--- config.mk ---
export PLATFORM = ihp-sg13g2
export DESIGN_NAME = data_router_ctrl
export DESIGN_NICKNAME = d
export VERILOG_FILES = /design/src/rtl/data_router_ctrl.sv
export SDC_FILE = /design/constraint.sdc
export NUM_CORES = 1
export LEC_CHECK = 0
export BUFFER_PORTS_ARGS = -buffer_cell sg13g2_buf_2
export CORE_ASPECT_RATIO = 0.7
export CORE_UTILIZATION = 25
export CTS_BUF_LIST = sg13g2_buf_8 sg13g2_buf_16
export DETAILED_ROUTE_END_ITERATION = 10
export SLEW_MARGIN = 20
export SYNTH_ARGS = -nofsm -noshare
export SYNTH_HDL_FRONTEND = slang
export SYNTH_SLANG_ARGS = --single-unit
--- constraint.sdc ---
create_clock -name clk -period 4.4 [get_ports clk]
set_input_delay 0.88 -clock clk [delete_from_list [all_inputs] [get_ports clk]]
set_output_delay 0.88 -clock clk [all_outputs]
set_load 0.01 [all_outputs]
--- src/rtl/data_router_ctrl.sv ---
// Row-reload command sequencer in front of the data router: waits for block-end, reloads each kernel row, then streams KSIZE column taps.
// Optional stall counter output enabled by defining DATA_ROUTER_CTRL_STALL_CNT_EN.
module data_router_ctrl #(
  parameter int POY    = 3,
  parameter int BUFH   = 3,
  parameter int BUFW   = 32,
  parameter int KSIZE  = 3,
  parameter int STRIDE = 1,
  parameter int NBLKW  = 16
) (
  input  logic             clk,
  input  logic             rst,
  input  logic             start,
  input  logic [NBLKW-1:0] num_blk,
  input  logic             blkend,
  output logic [1:0]       bank,
  output logic [1:0]       row,
  output logic [27:0]      col,
  output logic [1:0]       rpsel,
  output logic             tap_valid,
  input  logic             tap_ready,
  output logic [1:0]       tap_kr,
  output logic [1:0]       tap_kc,
  output logic [27:0]      tap_base,
  output logic             busy,
  output logic             done,
  output logic             blk_ovf
`ifdef DATA_ROUTER_CTRL_STALL_CNT_EN
  ,
  output logic [15:0]      stall_cnt
`endif
);

  localparam logic [1:0] S_IDLE = 2'd0;
  localparam logic [1:0] S_WAIT = 2'd1;
  localparam logic [1:0] S_LOAD = 2'd2;
  localparam logic [1:0] S_TAP  = 2'd3;
  localparam logic [1:0] RR     = 2'b00;
  localparam logic [1:0] KLAST  = 2'(KSIZE - 1);
  localparam longint TAP_SPAN   = longint'(KSIZE - 1) + longint'(STRIDE) * longint'(BUFW - 1);

  // Downstream per-PE column arithmetic must stay inside the 28-bit column field.
  if (BUFH < KSIZE || POY < 1 || KSIZE > 4 || TAP_SPAN >= (longint'(1) << 28)) begin : g_cfg_err
    $error("data_router_ctrl: illegal configuration");
  end

  logic [1:0]       r_state;
  logic [1:0]       r_row;
  logic [1:0]       r_kr;
  logic [1:0]       r_kc;
  logic             r_tap_valid;
  logic             r_busy;
  logic             r_done;
  logic             r_blk_ovf;
  logic             r_pending;
  logic [NBLKW-1:0] r_num_blk;
  logic [NBLKW-1:0] r_blk_cnt;
  logic [NBLKW-1:0] w_blk_cnt_nxt;
  logic             w_hs;

  assign w_hs          = r_tap_valid && tap_ready;
  assign w_blk_cnt_nxt = r_blk_cnt + NBLKW'(1);

  always_ff @(posedge clk or posedge rst) begin
    if (rst) begin
      r_state     <= S_IDLE;
      r_row       <= 2'd0;
      r_kr        <= 2'd0;
      r_kc        <= 2'd0;
      r_tap_valid <= 1'b0;
      r_busy      <= 1'b0;
      r_done      <= 1'b0;
      r_blk_ovf   <= 1'b0;
      r_pending   <= 1'b0;
      r_num_blk   <= '0;
      r_blk_cnt   <= '0;
    end else begin
      r_done <= 1'b0;
      case (r_state)
        S_IDLE: begin
          if (start) begin
            r_num_blk <= (num_blk == '0) ? NBLKW'(1) : num_blk;
            r_blk_cnt <= '0;
            r_kr      <= 2'd0;
            r_kc      <= 2'd0;
            r_blk_ovf <= 1'b0;
            r_pending <= 1'b0;
            r_busy    <= 1'b1;
            r_state   <= S_WAIT;
          end
        end
        S_WAIT: begin
          if (blkend || r_pending) begin
            // A fresh blkend arriving while a pending one is consumed stays queued.
            r_pending <= r_pending && blkend;
            r_row     <= r_kr;
            r_state   <= S_LOAD;
          end
        end
        S_LOAD: begin
          r_tap_valid <= 1'b1;
          r_state     <= S_TAP;
        end
        default: begin
          if (w_hs) begin
            if (r_kc != KLAST) begin
              r_kc <= r_kc + 2'd1;
            end else if (r_kr != KLAST) begin
              r_kr        <= r_kr + 2'd1;
              r_kc        <= 2'd0;
              r_row       <= r_kr + 2'd1;
              r_tap_valid <= 1'b0;
              r_state     <= S_LOAD;
            end else begin
              r_kr        <= 2'd0;
              r_kc        <= 2'd0;
              r_tap_valid <= 1'b0;
              r_blk_cnt   <= w_blk_cnt_nxt;
              if (w_blk_cnt_nxt == r_num_blk) begin
                r_done  <= 1'b1;
                r_busy  <= 1'b0;
                r_state <= S_IDLE;
              end else begin
                r_state <= S_WAIT;
              end
            end
          end
        end
      endcase
      // Block-end arriving while a block is being walked is remembered one deep.
      if (blkend && (r_state == S_LOAD || r_state == S_TAP)) begin
        if (r_pending) r_blk_ovf <= 1'b1;
        else           r_pending <= 1'b1;
      end
    end
  end

`ifdef DATA_ROUTER_CTRL_STALL_CNT_EN
  logic [15:0] r_stall_cnt;

  always_ff @(posedge clk or posedge rst) begin
    if (rst) begin
      r_stall_cnt <= 16'd0;
    end else if (r_state == S_IDLE && start) begin
      r_stall_cnt <= 16'd0;
    end else if (r_tap_valid && !tap_ready && r_stall_cnt != 16'hFFFF) begin
      r_stall_cnt <= r_stall_cnt + 16'd1;
    end
  end

  assign stall_cnt = r_stall_cnt;
`endif

  assign bank      = 2'b00;
  assign col       = 28'd0;
  assign rpsel     = RR;
  assign row       = r_row;
  assign tap_valid = r_tap_valid;
  assign tap_kr    = r_kr;
  assign tap_kc    = r_kc;
  assign tap_base  = {26'd0, r_kc};
  assign busy      = r_busy;
  assign done      = r_done;
  assign blk_ovf   = r_blk_ovf;

endmodule

Word-level counts from Yosys, hierarchy flattened
Index checks and enable logic that the tools add are counted.
- bits in registers: 45
- input bits: 21
- output and inout bits: 70
- word-level logic and storage cells: 104
- add/sub/neg operators: 3
- equal/unequal tests: 13
- mux-type cells: 49
- bitwise operators: 3
- reduce and logical (&&, ||, !) cells: 25
- operator list (operator ; number):
    16-bit two-way mux ; 5
    16-bit case mux with 2 select lines ; 1
    2-bit two-way mux ; 15
    1-bit two-way mux ; 21
    16-bit by 1-bit adder with 16-bit output, second input constant ; 1
    16-bit == test ; 1
    16-bit logical NOT ; 1
    2-bit case mux with 2 select lines ; 3
    5-bit AND reduction ; 2
    2-bit nonzero test ; 5
    2-bit by 1-bit != test with 1-bit output, second input constant ; 4
    2-bit != test, second input constant ; 4
    4-bit AND reduction ; 2
    1-bit case mux with 2 select lines ; 3
    2-bit case mux with 3 select lines ; 1
    3-bit AND reduction ; 2
    6-bit AND reduction ; 1
    2-bit OR reduction ; 3
    2-bit by 1-bit adder with 2-bit output, second input constant ; 2
    2-bit == test, second input constant ; 2
    4-bit by 1-bit != test with 1-bit output, second input constant ; 1
    4-bit nonzero test ; 1
    1-bit logical AND ; 3
    1-bit NOT ; 3
    5 further kinds ; 6

Depth between registers and ports, before layout
Gate-level depths: netlist of run 1.
- depth after elaboration: 7
- gate-level depth with buffers: 8
- mapped depth without buffers: 6

Worst setup path before layout of run 1
OpenSTA, ideal clock, no wires.
- path type: in2reg
- from: input tap_ready
- to: register r_blk_cnt[11]
- setup time: 0.125 ns
- data arrival time: 1.620 ns
- data required time: 4.275 ns
- setup slack: 2.654 ns
- cell stages on the path: 7
- buffers on the path: 2
- cells stage by stage: and3_1 -> and4_1 -> buf_1 -> buf_2 -> a21oi_1 -> nor2_1 -> a21oi_1
- word-level cells in the longest chain between the ends: 3
- RTL lines (element ; line ; text):
    start: declaration ; 21 ; input logic tap_ready,
    1-bit logical AND ; 61 ; assign w_hs = r_tap_valid && tap_ready;
    2-bit nonzero test (no source line) ; n/a ;
    5-bit AND reduction (no source line) ; n/a ;
    end signal: assignment ; 118 ; r_blk_cnt <= w_blk_cnt_nxt;
    end: declaration ; 57 ; logic [NBLKW-1:0] r_blk_cnt;
No other way between the ends.
A chain may end at the register's enable or synchronous reset.

Worst setup path after layout of run 1
- from: input tap_ready
- to: register r_blk_cnt[7]
Same word-level chain as after synthesis.

==> results of run 1 <==
-- per-layer routing --
layer / vias to the layer above / track usage, % / part of all wire [%]
Metal1: 1265 / - / -
Metal2: 1094 / 8.95 / 45
Metal3: 41 / 8.65 / 52
Metal4: 4 / 0 / 2.0
Metal5: - / 0 / 0.74
-- placed cells by master (no fill, tap or decap), drive strengths merged --
| master | Yosys | routed |
|---|---|---|
| buf | 77 | 62 |
| tielo | 1 | 58 |
| dfrbpq | 45 | 45 |
| o21ai | 33 | 33 |
| mux2 | 29 | 29 |
| nand2 | 24 | 24 |
| nor2 | 21 | 21 |
| nand3 | 14 | 14 |
| a21oi | 14 | 14 |
| inv | 8 | 11 |
| nor2b | 11 | 11 |
| nand4 | 10 | 10 |
| nor4 | 10 | 10 |
| nand2b | 9 | 9 |
| xnor2 | 8 | 8 |
| nor3 | 8 | 8 |
| xor2 | 8 | 8 |
| and2 | 7 | 7 |
| a22oi | 5 | 5 |
| nand3b | 5 | 5 |
| and3 | 4 | 4 |
| a221oi | 3 | 3 |
| and4 | 3 | 3 |
| a21o | 2 | 2 |
| or3 | 2 | 2 |
| or2 | 2 | 2 |
| or4 | 1 | 1 |
-- kinds of logic after synthesis --
group	after synthesis	synth area share [%]
mux	29	9.68
buf+inv	85	12.9
flops	45	40.4
other cells	1	0.133
simple gates	131	22.5
xor+xnor	16	4.26
compound gates	57	10.1
-- per-stage QoR --
stage / cells / hold slack [ps]
2_1_floorplan: 421 / 274
3_3_place_gp: 397 / 271
3_5_place_dp: 397 / 277
4_1_cts: 409 / 284
5_1_grt: 409 / 310
6_report: 409 / 282
-- worst max path at each step --
stage,from,to,depth (start not counted)
global route,tap_ready,r_blk_cnt[7],7
global placement,tap_ready,r_blk_cnt[9],7
CTS,tap_ready,r_blk_cnt[7],7
detailed placement,tap_ready,r_blk_cnt[7],7
floorplan,rst,blk_ovf,1
finish,tap_ready,r_blk_cnt[7],7
-- layout make-up --
| type | count | area, um2 |
|---|---|---|
| flip-flops and latches | 45 | 2200 |
| fillers | 1465 | 15400 |
| repair buffers | 53 | 443 |
| clock buffers | 9 | 212 |
| multi-input cells | 233 | 2540 |
| inverters | 8 | 43.5 |
| tie cells | 58 | 421 |
| clock inverters | 3 | 16.3 |
-- registers in the layout, summed over array words and instances (netlist names) --
name	count
blk_ovf	1
busy	1
done	1
r_blk_cnt	16
r_num_blk	16
r_pending	1
r_state	2
row	2
tap_kc	2
tap_kr	2
tap_valid	1
-- power breakdown --
group / switching, mW / internal [mW]
sequential: 0.0767 / 0.709
combinational: 0.166 / 0.183
clock: 0.106 / 0.152
-- tightest hold or removal path: stages, from the launching register on --
cell      delay [ps]
dfrbpq_1         170
nand2_1           40
o21ai_1           40
==> flow_summary.rst, run 1 <==
.. list-table::
   :header-rows: 1

   * - Metric
     - Value
   * - WL Metal4
     - 225 um
   * - Post-layout nets
     - 429
   * - Number of buffers created by CTS
     - 9
   * - Tightest slew margin relative to the limit
     - between 80% and 90%
   * - Overall via count from detail_route
     - 2404
   * - Startpoint class of the critical path
     - primary input
   * - Overall die area
     - between 30000 and 40000 um2
   * - Crit path max-delay cell type
     - nand4_1
   * - Number of post-CTS setup repair buffers
     - 0
   * - Result of the run
     - complete, no violations
   * - Post-layout min period
     - 1940 ps
   * - Number of nets with antenna violations after detailed routing
     - 0
   * - Clock-pin slew on the worst setup and hold paths
     - 30 ps
   * - Ratio of cells with drive above 1 in the final layout
     - 11.0%
   * - Seq/Total Area, Yosys
     - between 40% and 50%
   * - Setup slack of the critical path after layout
     - 2460 ps
   * - CP Buf/Inv Count
     - 1
   * - Core footprint
     - 21300 um2
   * - Die Width
     - 212 um
   * - Vias in the first global route
     - 2558
   * - Slack of the worst reg-to-reg path
     - 2700 ps
   * - Number of buffers on the longest clock path
     - 2
   * - Global-route wire length before repair
     - 16.9 mm
   * - Largest driver fanout on the critical path
     - 7
   * - I/O pin count
     - just over 90
   * - Tapcells inserted
     - 0
   * - Placed Area
     - 5650 um2
   * - Starting Density
     - 25.6%
   * - Resized Gates After CTS
     - 0
   * - Most used flip-flop cell after synthesis
     - dfrbpq_1
   * - Cell-by-cell trace of the critical path
     - buf_2, and3_1, nand4_1, nor2_1, a21oi_1, o21ai_1, o21ai_1
   * - Worst setup timing slack at the placement stage
     - 2310 ps
   * - Dominant cell type by area after synthesis
     - dfrbpq_1
   * - CP dominant cell by count
     - o21ai_1
   * - Max frequency
     - about 520 MHz
   * - Arrival time at the worst endpoint
     - 1990 ps
   * - Number of max-fanout violations in the final report
     - 0
   * - Period utilization
     - 44.0%
   * - Overall power
     - 1.39 mW
   * - Delay of the slowest cell on the worst path
     - 330 ps
   * - Number of hold-slack violations in the final timing report
     - 0
   * - Detailed-routing iteration count for the pre-antenna-repair pass
     - 4
   * - Area contributors post-synth
     - dfrbpq_1 40%, mux2_1 9.3%, buf_1 9.0%, o21ai_1 5.5%, nand2_1 3.2%
   * - Largest net degree at the start of global routing
     - 9
   * - Crit path capture type
     - flop
   * - Hold_sp
     - row[1]
   * - Clock root buffer
     - buf_8
   * - Setup CP Type
     - in2reg
   * - IO Port Bufs
     - 32
   * - Drc violations
     - 0
   * - Reg2reg path depth
     - 7
   * - HPWL after DPL
     - 9.14 mm
   * - Most used standard cell by instance count after synthesis
     - buf_1
   * - Insertion delay to the later sink of the worst-skew pair
     - 180 ps
   * - Via density per instance
     - 5.88
   * - Maximum ir drop on the vdd rail
     - 2660 uV
   * - Required time of the critical path
     - 4450 ps
   * - Area of the mapped netlist
     - 5450 um2
   * - Total count of max-transition violations in the final report
     - 0
   * - Final core utilization
     - 27.6%
   * - Register bit total from synthesis
     - 45
   * - Metal3 layer wire length in the routed design
     - 5.74 mm
   * - P&R area growth vs syn
     - 7.78%
   * - Power per Cell Area
     - 237 nW/um2
   * - CTS tree
     - done
   * - Mean instance size in the synthesized netlist
     - 15.0 um2
   * - Number of instances in the synthesized netlist
     - around 360
   * - Share of the synthesized area in the top cell type
     - 40.4%
   * - Slew at the pin with the worst max-slew slack
     - 355 ps
   * - Worst r2r dst
     - done
   * - Post-cts hold buffer count
     - 0
   * - Cell depth of the worst hold path
     - 2
   * - Worst min-delay path endpoint
     - row[1]
   * - Total non-filler cell area in the finished layout
     - 5880 um2
   * - Last weighted congestion value of the routability-driven placer
     - 0.554
   * - Number of antenna violations at the first check in global routing
     - 0
   * - H-Tree Level Count
     - 3
   * - Total number of placement rows
     - 32
   * - Family of cells with the greatest summed delay on the critical path
     - simple AND/OR/NAND/NOR gates
   * - Setup repair after global routing missed its margin
     - no
   * - Wl on Metal2
     - 4.97 mm
   * - Clk sinks
     - 45
   * - Worst Skew
     - 4.14 ps
   * - Synth cell count leaders
     - 68 x buf_1, 45 x dfrbpq_1, 33 x o21ai_1, 28 x mux2_1, 24 x nand2_1
   * - Final setup vio count
     - 0
   * - Global-route usage over all layers
     - roughly 4.4%
   * - Post-synth cell types
     - 34
   * - Count of warnings emitted by yosys
     - 1
   * - Number of antenna diodes
     - 0
   * - Setup_tns
     - 0 ps
   * - Worst min-delay path class
     - reg2reg
   * - Chip height
     - 159 um
   * - GRT overflow
     - 0
   * - Launch instance of the worst register-to-register path
     - r_blk_cnt[2]
   * - Max-capacitance violation count
     - 0
   * - Routed len/inst
     - 26.9 um
   * - Final WL
     - 11.0 mm
   * - Leakage power total
     - 981 nW
   * - Count of routing violations after the opening detailed-route iteration
     - 130
No activity file was read; power rests on OpenSTA's default activity.
==> run 2: changes to the inputs <==
- clock period: 4.4 -> 1.8 ns (I/O delays scaled with it)
==> flow_summary.rst, run 2 (synthesis results as in run 1) <==
.. list-table::
   :header-rows: 1

   * - Metric
     - Value
   * - Non-filler cells, final
     - 418
   * - Arrival time at the worst endpoint
     - 1620 ps
   * - Die Width
     - ~210 um
   * - Leakage power total
     - around 1000 nW
   * - Largest driver fanout on the critical path
     - 8
   * - Vias in the first global route
     - 2622
   * - IO Port Bufs
     - 32
   * - Final setup vio count
     - 0
   * - Number of nets with antenna violations after detailed routing
     - 0
   * - Number of antenna violations at the first check in global routing
     - 0
   * - Routed len/inst
     - approximately 28 um
   * - Net switching power figure
     - ~0.87 mW
   * - Tapcells inserted
     - 0
   * - Sequential Power Share
     - 56.1%
   * - Core footprint
     - 21300 um2
   * - Combinational power share
     - between 20% and 30%
   * - Overall via count from detail_route
     - 2484
   * - Metal2 demand-to-capacity share in global routing
     - 9.97%
   * - Clock-pin slew on the worst setup and hold paths
     - 30 ps
   * - I/O pin count
     - 91
   * - Largest net degree at the start of global routing
     - 9
   * - GRT overflow
     - 0
   * - Max-capacitance violation count
     - 0
   * - Total count of max-transition violations in the final report
     - 0
   * - Post-layout min period
     - 1560 ps
   * - Ratio of cells with drive above 1 in the final layout
     - approximately 12%
   * - Cell-by-cell trace of the critical path
     - buf_1, nand4_1, nor4_2, mux2_1, and2_1, and4_1, and2_1
   * - Busiest metal layer after global routing
     - Metal2
   * - Setup CP Type
     - reg2reg
   * - Maximum ir drop on the vdd rail
     - between 4000 and 5000 uV
   * - Post-cts hold buffer count
     - 0
   * - Post-layout nets
     - 438
   * - Number of cells in the design after placement
     - 403
   * - Clock root buffer
     - buf_8
   * - Insertion delay to the later sink of the worst-skew pair
     - between 150 and 200 ps
   * - WL Metal4
     - 249 um
   * - Largest regs
     - r_blk_cnt x16, r_num_blk x16
   * - Number of buffers created by CTS
     - 9
   * - Delay of the slowest cell on the worst path
     - 280 ps
   * - H-Tree Level Count
     - 3
   * - Worst min-delay path class
     - reg2reg
   * - Detailed-routing iteration count for the pre-antenna-repair pass
     - 4
   * - Number of max-fanout violations in the final report
     - 0
   * - Last weighted congestion value of the routability-driven placer
     - 0.548
   * - Crit path max-delay cell type
     - nand4_1
   * - Sw frac
     - between 20% and 30%
   * - Global-route wire length before repair
     - roughly 18 mm
   * - Internal cell power
     - 2.56 mW
   * - Power per Cell Area
     - 574 nW/um2
   * - Period utilization
     - 86.8%
   * - Final WL
     - 11.6 mm
   * - Tightest slew margin relative to the limit
     - 82.3%
   * - Via density per instance
     - 5.94
   * - Metal4 usage in global routing
     - 0%
   * - Max frequency
     - approximately 640 MHz
   * - Number of buffers on the longest clock path
     - 2
   * - Total number of placement rows
     - 32
   * - Drc violations
     - 0
   * - Worst Skew
     - 3.08 ps
   * - Global-route usage over all layers
     - 4.71%
   * - Required time of the critical path
     - 1860 ps
   * - Starting Density
     - 25.6%
   * - CP Buf/Inv Count
     - 1
   * - Crit path capture type
     - flop
   * - Family of cells with the greatest summed delay on the critical path
     - simple AND/OR/NAND/NOR gates
   * - Clk sinks
     - 45
   * - Number of hold-slack violations in the final timing report
     - 0
   * - CP dominant cell by count
     - and2_1
   * - Setup_tns
     - 0 ps
   * - Resized Gates After CTS
     - 0
   * - Count of routing violations after the opening detailed-route iteration
     - 160
   * - Overall die area
     - roughly 34000 um2
   * - CTS tree
     - done
   * - Most common cell after layout, fill and taps aside
     - tielo
   * - Result of the run
     - complete, no violations
   * - Clock network power share
     - 18.1%
   * - Chip height
     - 159 um
   * - Startpoint class of the critical path
     - flop
   * - HPWL after DPL
     - 9.64 mm
   * - Slew at the pin with the worst max-slew slack
     - around 440 ps
   * - Number of antenna diodes
     - 0
   * - P&R area growth vs syn
     - 9.38%
   * - Setup repair after global routing missed its margin
     - no
   * - Metal3 layer wire length in the routed design
     - 5.98 mm
   * - GRT Metal3 Usage
     - 8.89%
   * - Most frequent cells in the layout
     - 58 x tielo, 45 x dfrbpq_1, 36 x buf_2
   * - Wl on Metal2
     - between 5 and 6 mm
-- run 2: cell types whose count changed in the layout (fill, tap and decap cells not counted) --
cell   previous run  this run
buf_1            21        24
buf_4             0         2
buf_2            32        36
-- run 2: layer usage --
layer | vias up | share of wire [%]
Metal1 | 1288 | -
Metal5 | - | 0.42
Metal3 | 52 | 52
Metal2 | 1142 | 46
Metal4 | 2 | 2.1
-- run 2: metrics by stage --
stage | instance area, um2 | utilization, % | setup slack, ps | power (mW) | hold slack, ps
after floorplan | 5870 | - | 410 | 2.57 | 274
after CTS | 5930 | 27.8 | 182 | 3.44 | 290
after detailed placement | 5700 | 26.8 | 135 | 2.81 | 282
after global placement | 5700 | 26.8 | 231 | 2.78 | 274
after global routing | 5970 | 28.0 | 66.8 | 3.65 | 322
final | 5970 | 28.0 | 238 | 3.42 | 285
-- run 2: path summary, 6_finish.rpt --
check	slack, ps	endpoint	cells past startpoint	start
max in group asynchronous	920	row[1]	4	rst
max reg2reg	240	done	7	r_blk_cnt[3]
min reg2reg	280	row[1]	2	row[1]
max	240	done	7	r_blk_cnt[3]
min	280	row[1]	2	row[1]
min in group asynchronous	500	r_num_blk[13]	2	rst
-- run 2: layout make-up --
type                            instances  area, um2
Clock buffer                            9        212
Clock inverter                          3       16.3
Fill cell                            1455      15300
Inverter                                8       43.5
Multi-Input combinational cell        233       2540
Sequential cell                        45       2200
Tie cell                               58        421
Timing Repair Buffer                   62        530
-- run 2: repair_timing --
action                                  4_1_cts  5_1_grt
endpoints found under the setup margin        0        2
endpoints found under the hold margin         0        0
setup buffers                                 0        3
-- run 2: power by group through the flow --
stage	clock, mW	combinational (mW)	sequential, mW
after floorplan	0	0.691	1.88
after global placement	0	0.849	1.93
after detailed placement	0	0.873	1.94
after CTS	0.639	0.876	1.93
after global routing	0.690	0.997	1.96
final	0.620	0.884	1.92
-- run 2: worst min-delay path: stages (launching register included) --
cell and delay, ps:
dfrbpq_1 170, nand2_1 40, o21ai_1 40
==> run 3: changes to the inputs <==
- RECOVER_POWER: not set -> 100
- SLEW_MARGIN: 20 -> 0
==> flow_summary.rst, run 3 (synthesis results as in run 1) <==
.. list-table::
   :header-rows: 1

   * - Metric
     - Value
   * - Slack of the worst reg-to-reg path
     - 240 ps
   * - Cell-by-cell trace of the critical path
     - buf_1, nand4_1, nor4_2, mux2_1, and2_1, and4_1, and2_1
   * - Post-layout nets
     - between 400 and 500
   * - Total count of max-transition violations in the final report
     - 0
   * - Starting Density
     - 25.6%
   * - Launch instance of the worst register-to-register path
     - r_blk_cnt[3]
   * - Worst r2r dst
     - done
   * - Worst min-delay path class
     - reg2reg
   * - Required time of the critical path
     - 1860 ps
   * - Most frequent cells in the layout
     - 58 x tielo, 45 x dfrbpq_1, 40 x buf_1
   * - I/O pin count
     - 91
   * - Family of cells with the greatest summed delay on the critical path
     - simple AND/OR/NAND/NOR gates
   * - Number of max-fanout violations in the final report
     - 0
   * - Largest net degree at the start of global routing
     - 9
   * - Core footprint
     - 21300 um2
   * - Count of routing violations after the opening detailed-route iteration
     - 157
   * - Post-cts hold buffer count
     - 0
   * - Largest regs
     - r_blk_cnt x16, r_num_blk x16
   * - Hold_sp
     - row[1]
   * - Last weighted congestion value of the routability-driven placer
     - 0.548
   * - H-Tree Level Count
     - 3
   * - HPWL after DPL
     - 9.64 mm
   * - Resized Gates After CTS
     - 0
   * - Number of nets with antenna violations after detailed routing
     - 0
   * - Clk sinks
     - 45
   * - Global-route usage over all layers
     - 4.71%
   * - Setup repair after global routing missed its margin
     - no
   * - Metal3 layer wire length in the routed design
     - approximately 6.0 mm
   * - Power per Cell Area
     - 574 nW/um2
   * - Worst min-delay path endpoint
     - row[1]
   * - CP Buf/Inv Count
     - 1
   * - Overall die area
     - 33500 um2
   * - Detailed-routing iteration count for the pre-antenna-repair pass
     - 4
   * - Vias in the first global route
     - roughly 2600
   * - Setup_tns
     - 0 ps
   * - Overall power
     - 3.41 mW
   * - Post-layout min period
     - 1560 ps
   * - Number of antenna diodes
     - 0
   * - IO Port Bufs
     - 32
   * - Overall via count from detail_route
     - 2512
   * - Wl on Metal2
     - approximately 5.4 mm
   * - Tightest slew margin relative to the limit
     - between 80% and 90%
   * - Tapcells inserted
     - 0
   * - Number of buffers created by CTS
     - 9
   * - Largest driver fanout on the critical path
     - 8
   * - Number of post-CTS setup repair buffers
     - 0
   * - Max-capacitance violation count
     - 0
   * - Via density per instance
     - between 6 and 7
   * - Most common cell after layout, fill and taps aside
     - tielo
   * - Global-route wire length before repair
     - 18.1 mm
   * - GRT overflow
     - 0
   * - Total number of placement rows
     - 32
   * - Final WL
     - roughly 12 mm
   * - Final setup vio count
     - 0
   * - Period utilization
     - 86.5%
   * - Die Width
     - 212 um
   * - Routed len/inst
     - 27.8 um
   * - Ratio of cells with drive above 1 in the final layout
     - under 10%
   * - Max frequency
     - 642 MHz
   * - Clock root buffer
     - buf_8
   * - P&R area growth vs syn
     - 8.85%
   * - CTS tree
     - done
   * - Number of cells on the critical path
     - 7
   * - Delay of the slowest cell on the worst path
     - 280 ps
   * - Result of the run
     - complete, no violations
   * - WL Metal4
     - about 220 um
   * - Crit path capture type
     - flop
   * - Number of buffers on the longest clock path
     - 2
   * - Cell depth of the worst hold path
     - 2
   * - Drc violations
     - 0
   * - Worst Skew
     - 2.96 ps
   * - Maximum ir drop on the vdd rail
     - 4940 uV
   * - Leakage power total
     - between 900 and 1000 nW
   * - CP dominant cell by count
     - and2_1
   * - Chip height
     - between 150 and 200 um
   * - Clock-pin slew on the worst setup and hold paths
     - about 30 ps
   * - Slew at the pin with the worst max-slew slack
     - between 400 and 500 ps
   * - Arrival time at the worst endpoint
     - 1620 ps
   * - Insertion delay to the later sink of the worst-skew pair
     - 180 ps
   * - Reg2reg path depth
     - 7
   * - Number of hold-slack violations in the final timing report
     - 0
   * - Setup CP Type
     - reg2reg
   * - Startpoint class of the critical path
     - flop
   * - Crit path max-delay cell type
     - nand4_1
   * - Number of antenna violations at the first check in global routing
     - 0
==> run 3: changes by cell type in the layout (fill, tap and decap cells not counted) <==
cell,change
buf_1,+16
buf_2,-16
==> run 3: worst max-delay path by stage <==
stage,from,end,slack (ps)
after floorplan,r_blk_cnt[0],done,410
after global placement,tap_ready,r_blk_cnt[7],230
after detailed placement,tap_ready,r_blk_cnt[9],130
after CTS,r_blk_cnt[1],r_state[0],180
after global routing,tap_kr[1],r_blk_cnt[9],70
final,r_blk_cnt[3],done,240
==> run 3: per-layer routing <==
metal	global-route usage [%]	up-vias	part of all wire (%)
Metal3	8.89	54	52
Metal1	-	1289	-
Metal5	0	-	0
Metal4	0	0	1.9
Metal2	9.97	1169	46
==> run 3: area by class of cell <==
class,instances,area (um2)
Clock buffer,9,212
Clock inverter,3,16.3
Fill cell,1463,15400
Inverter,8,43.5
Multi-Input combinational cell,233,2540
Sequential cell,45,2200
Tie cell,58,421
Timing Repair Buffer,62,501
==> run 3: worst reg2reg max path: cells and delay by family (launching register included) <==
family,cells,stage delay (ps)
buffers and inverters,1,180
flip-flops,1,230
multiplexers,1,160
AND/OR/NAND/NOR,5,870
==> run 3: stage by stage <==
stage               cells  hold slack [ps]  instance area, um2  util (%)  setup WS (ps)
finish                418              284                5940      27.9            243
global route          418              321                5940      27.9           72.3
CTS                   415              290                5930      27.8            182
detailed placement    403              282                5700      26.8            135
global placement      403              274                5700      26.8            231
floorplan             421              274                5870         -            410
==> run 3: power breakdown <==
group / internal, mW / total, mW / switching [mW]
logic: 0.433 / 0.868 / 0.436
registers: 1.73 / 1.92 / 0.183
clock network: 0.372 / 0.623 / 0.250
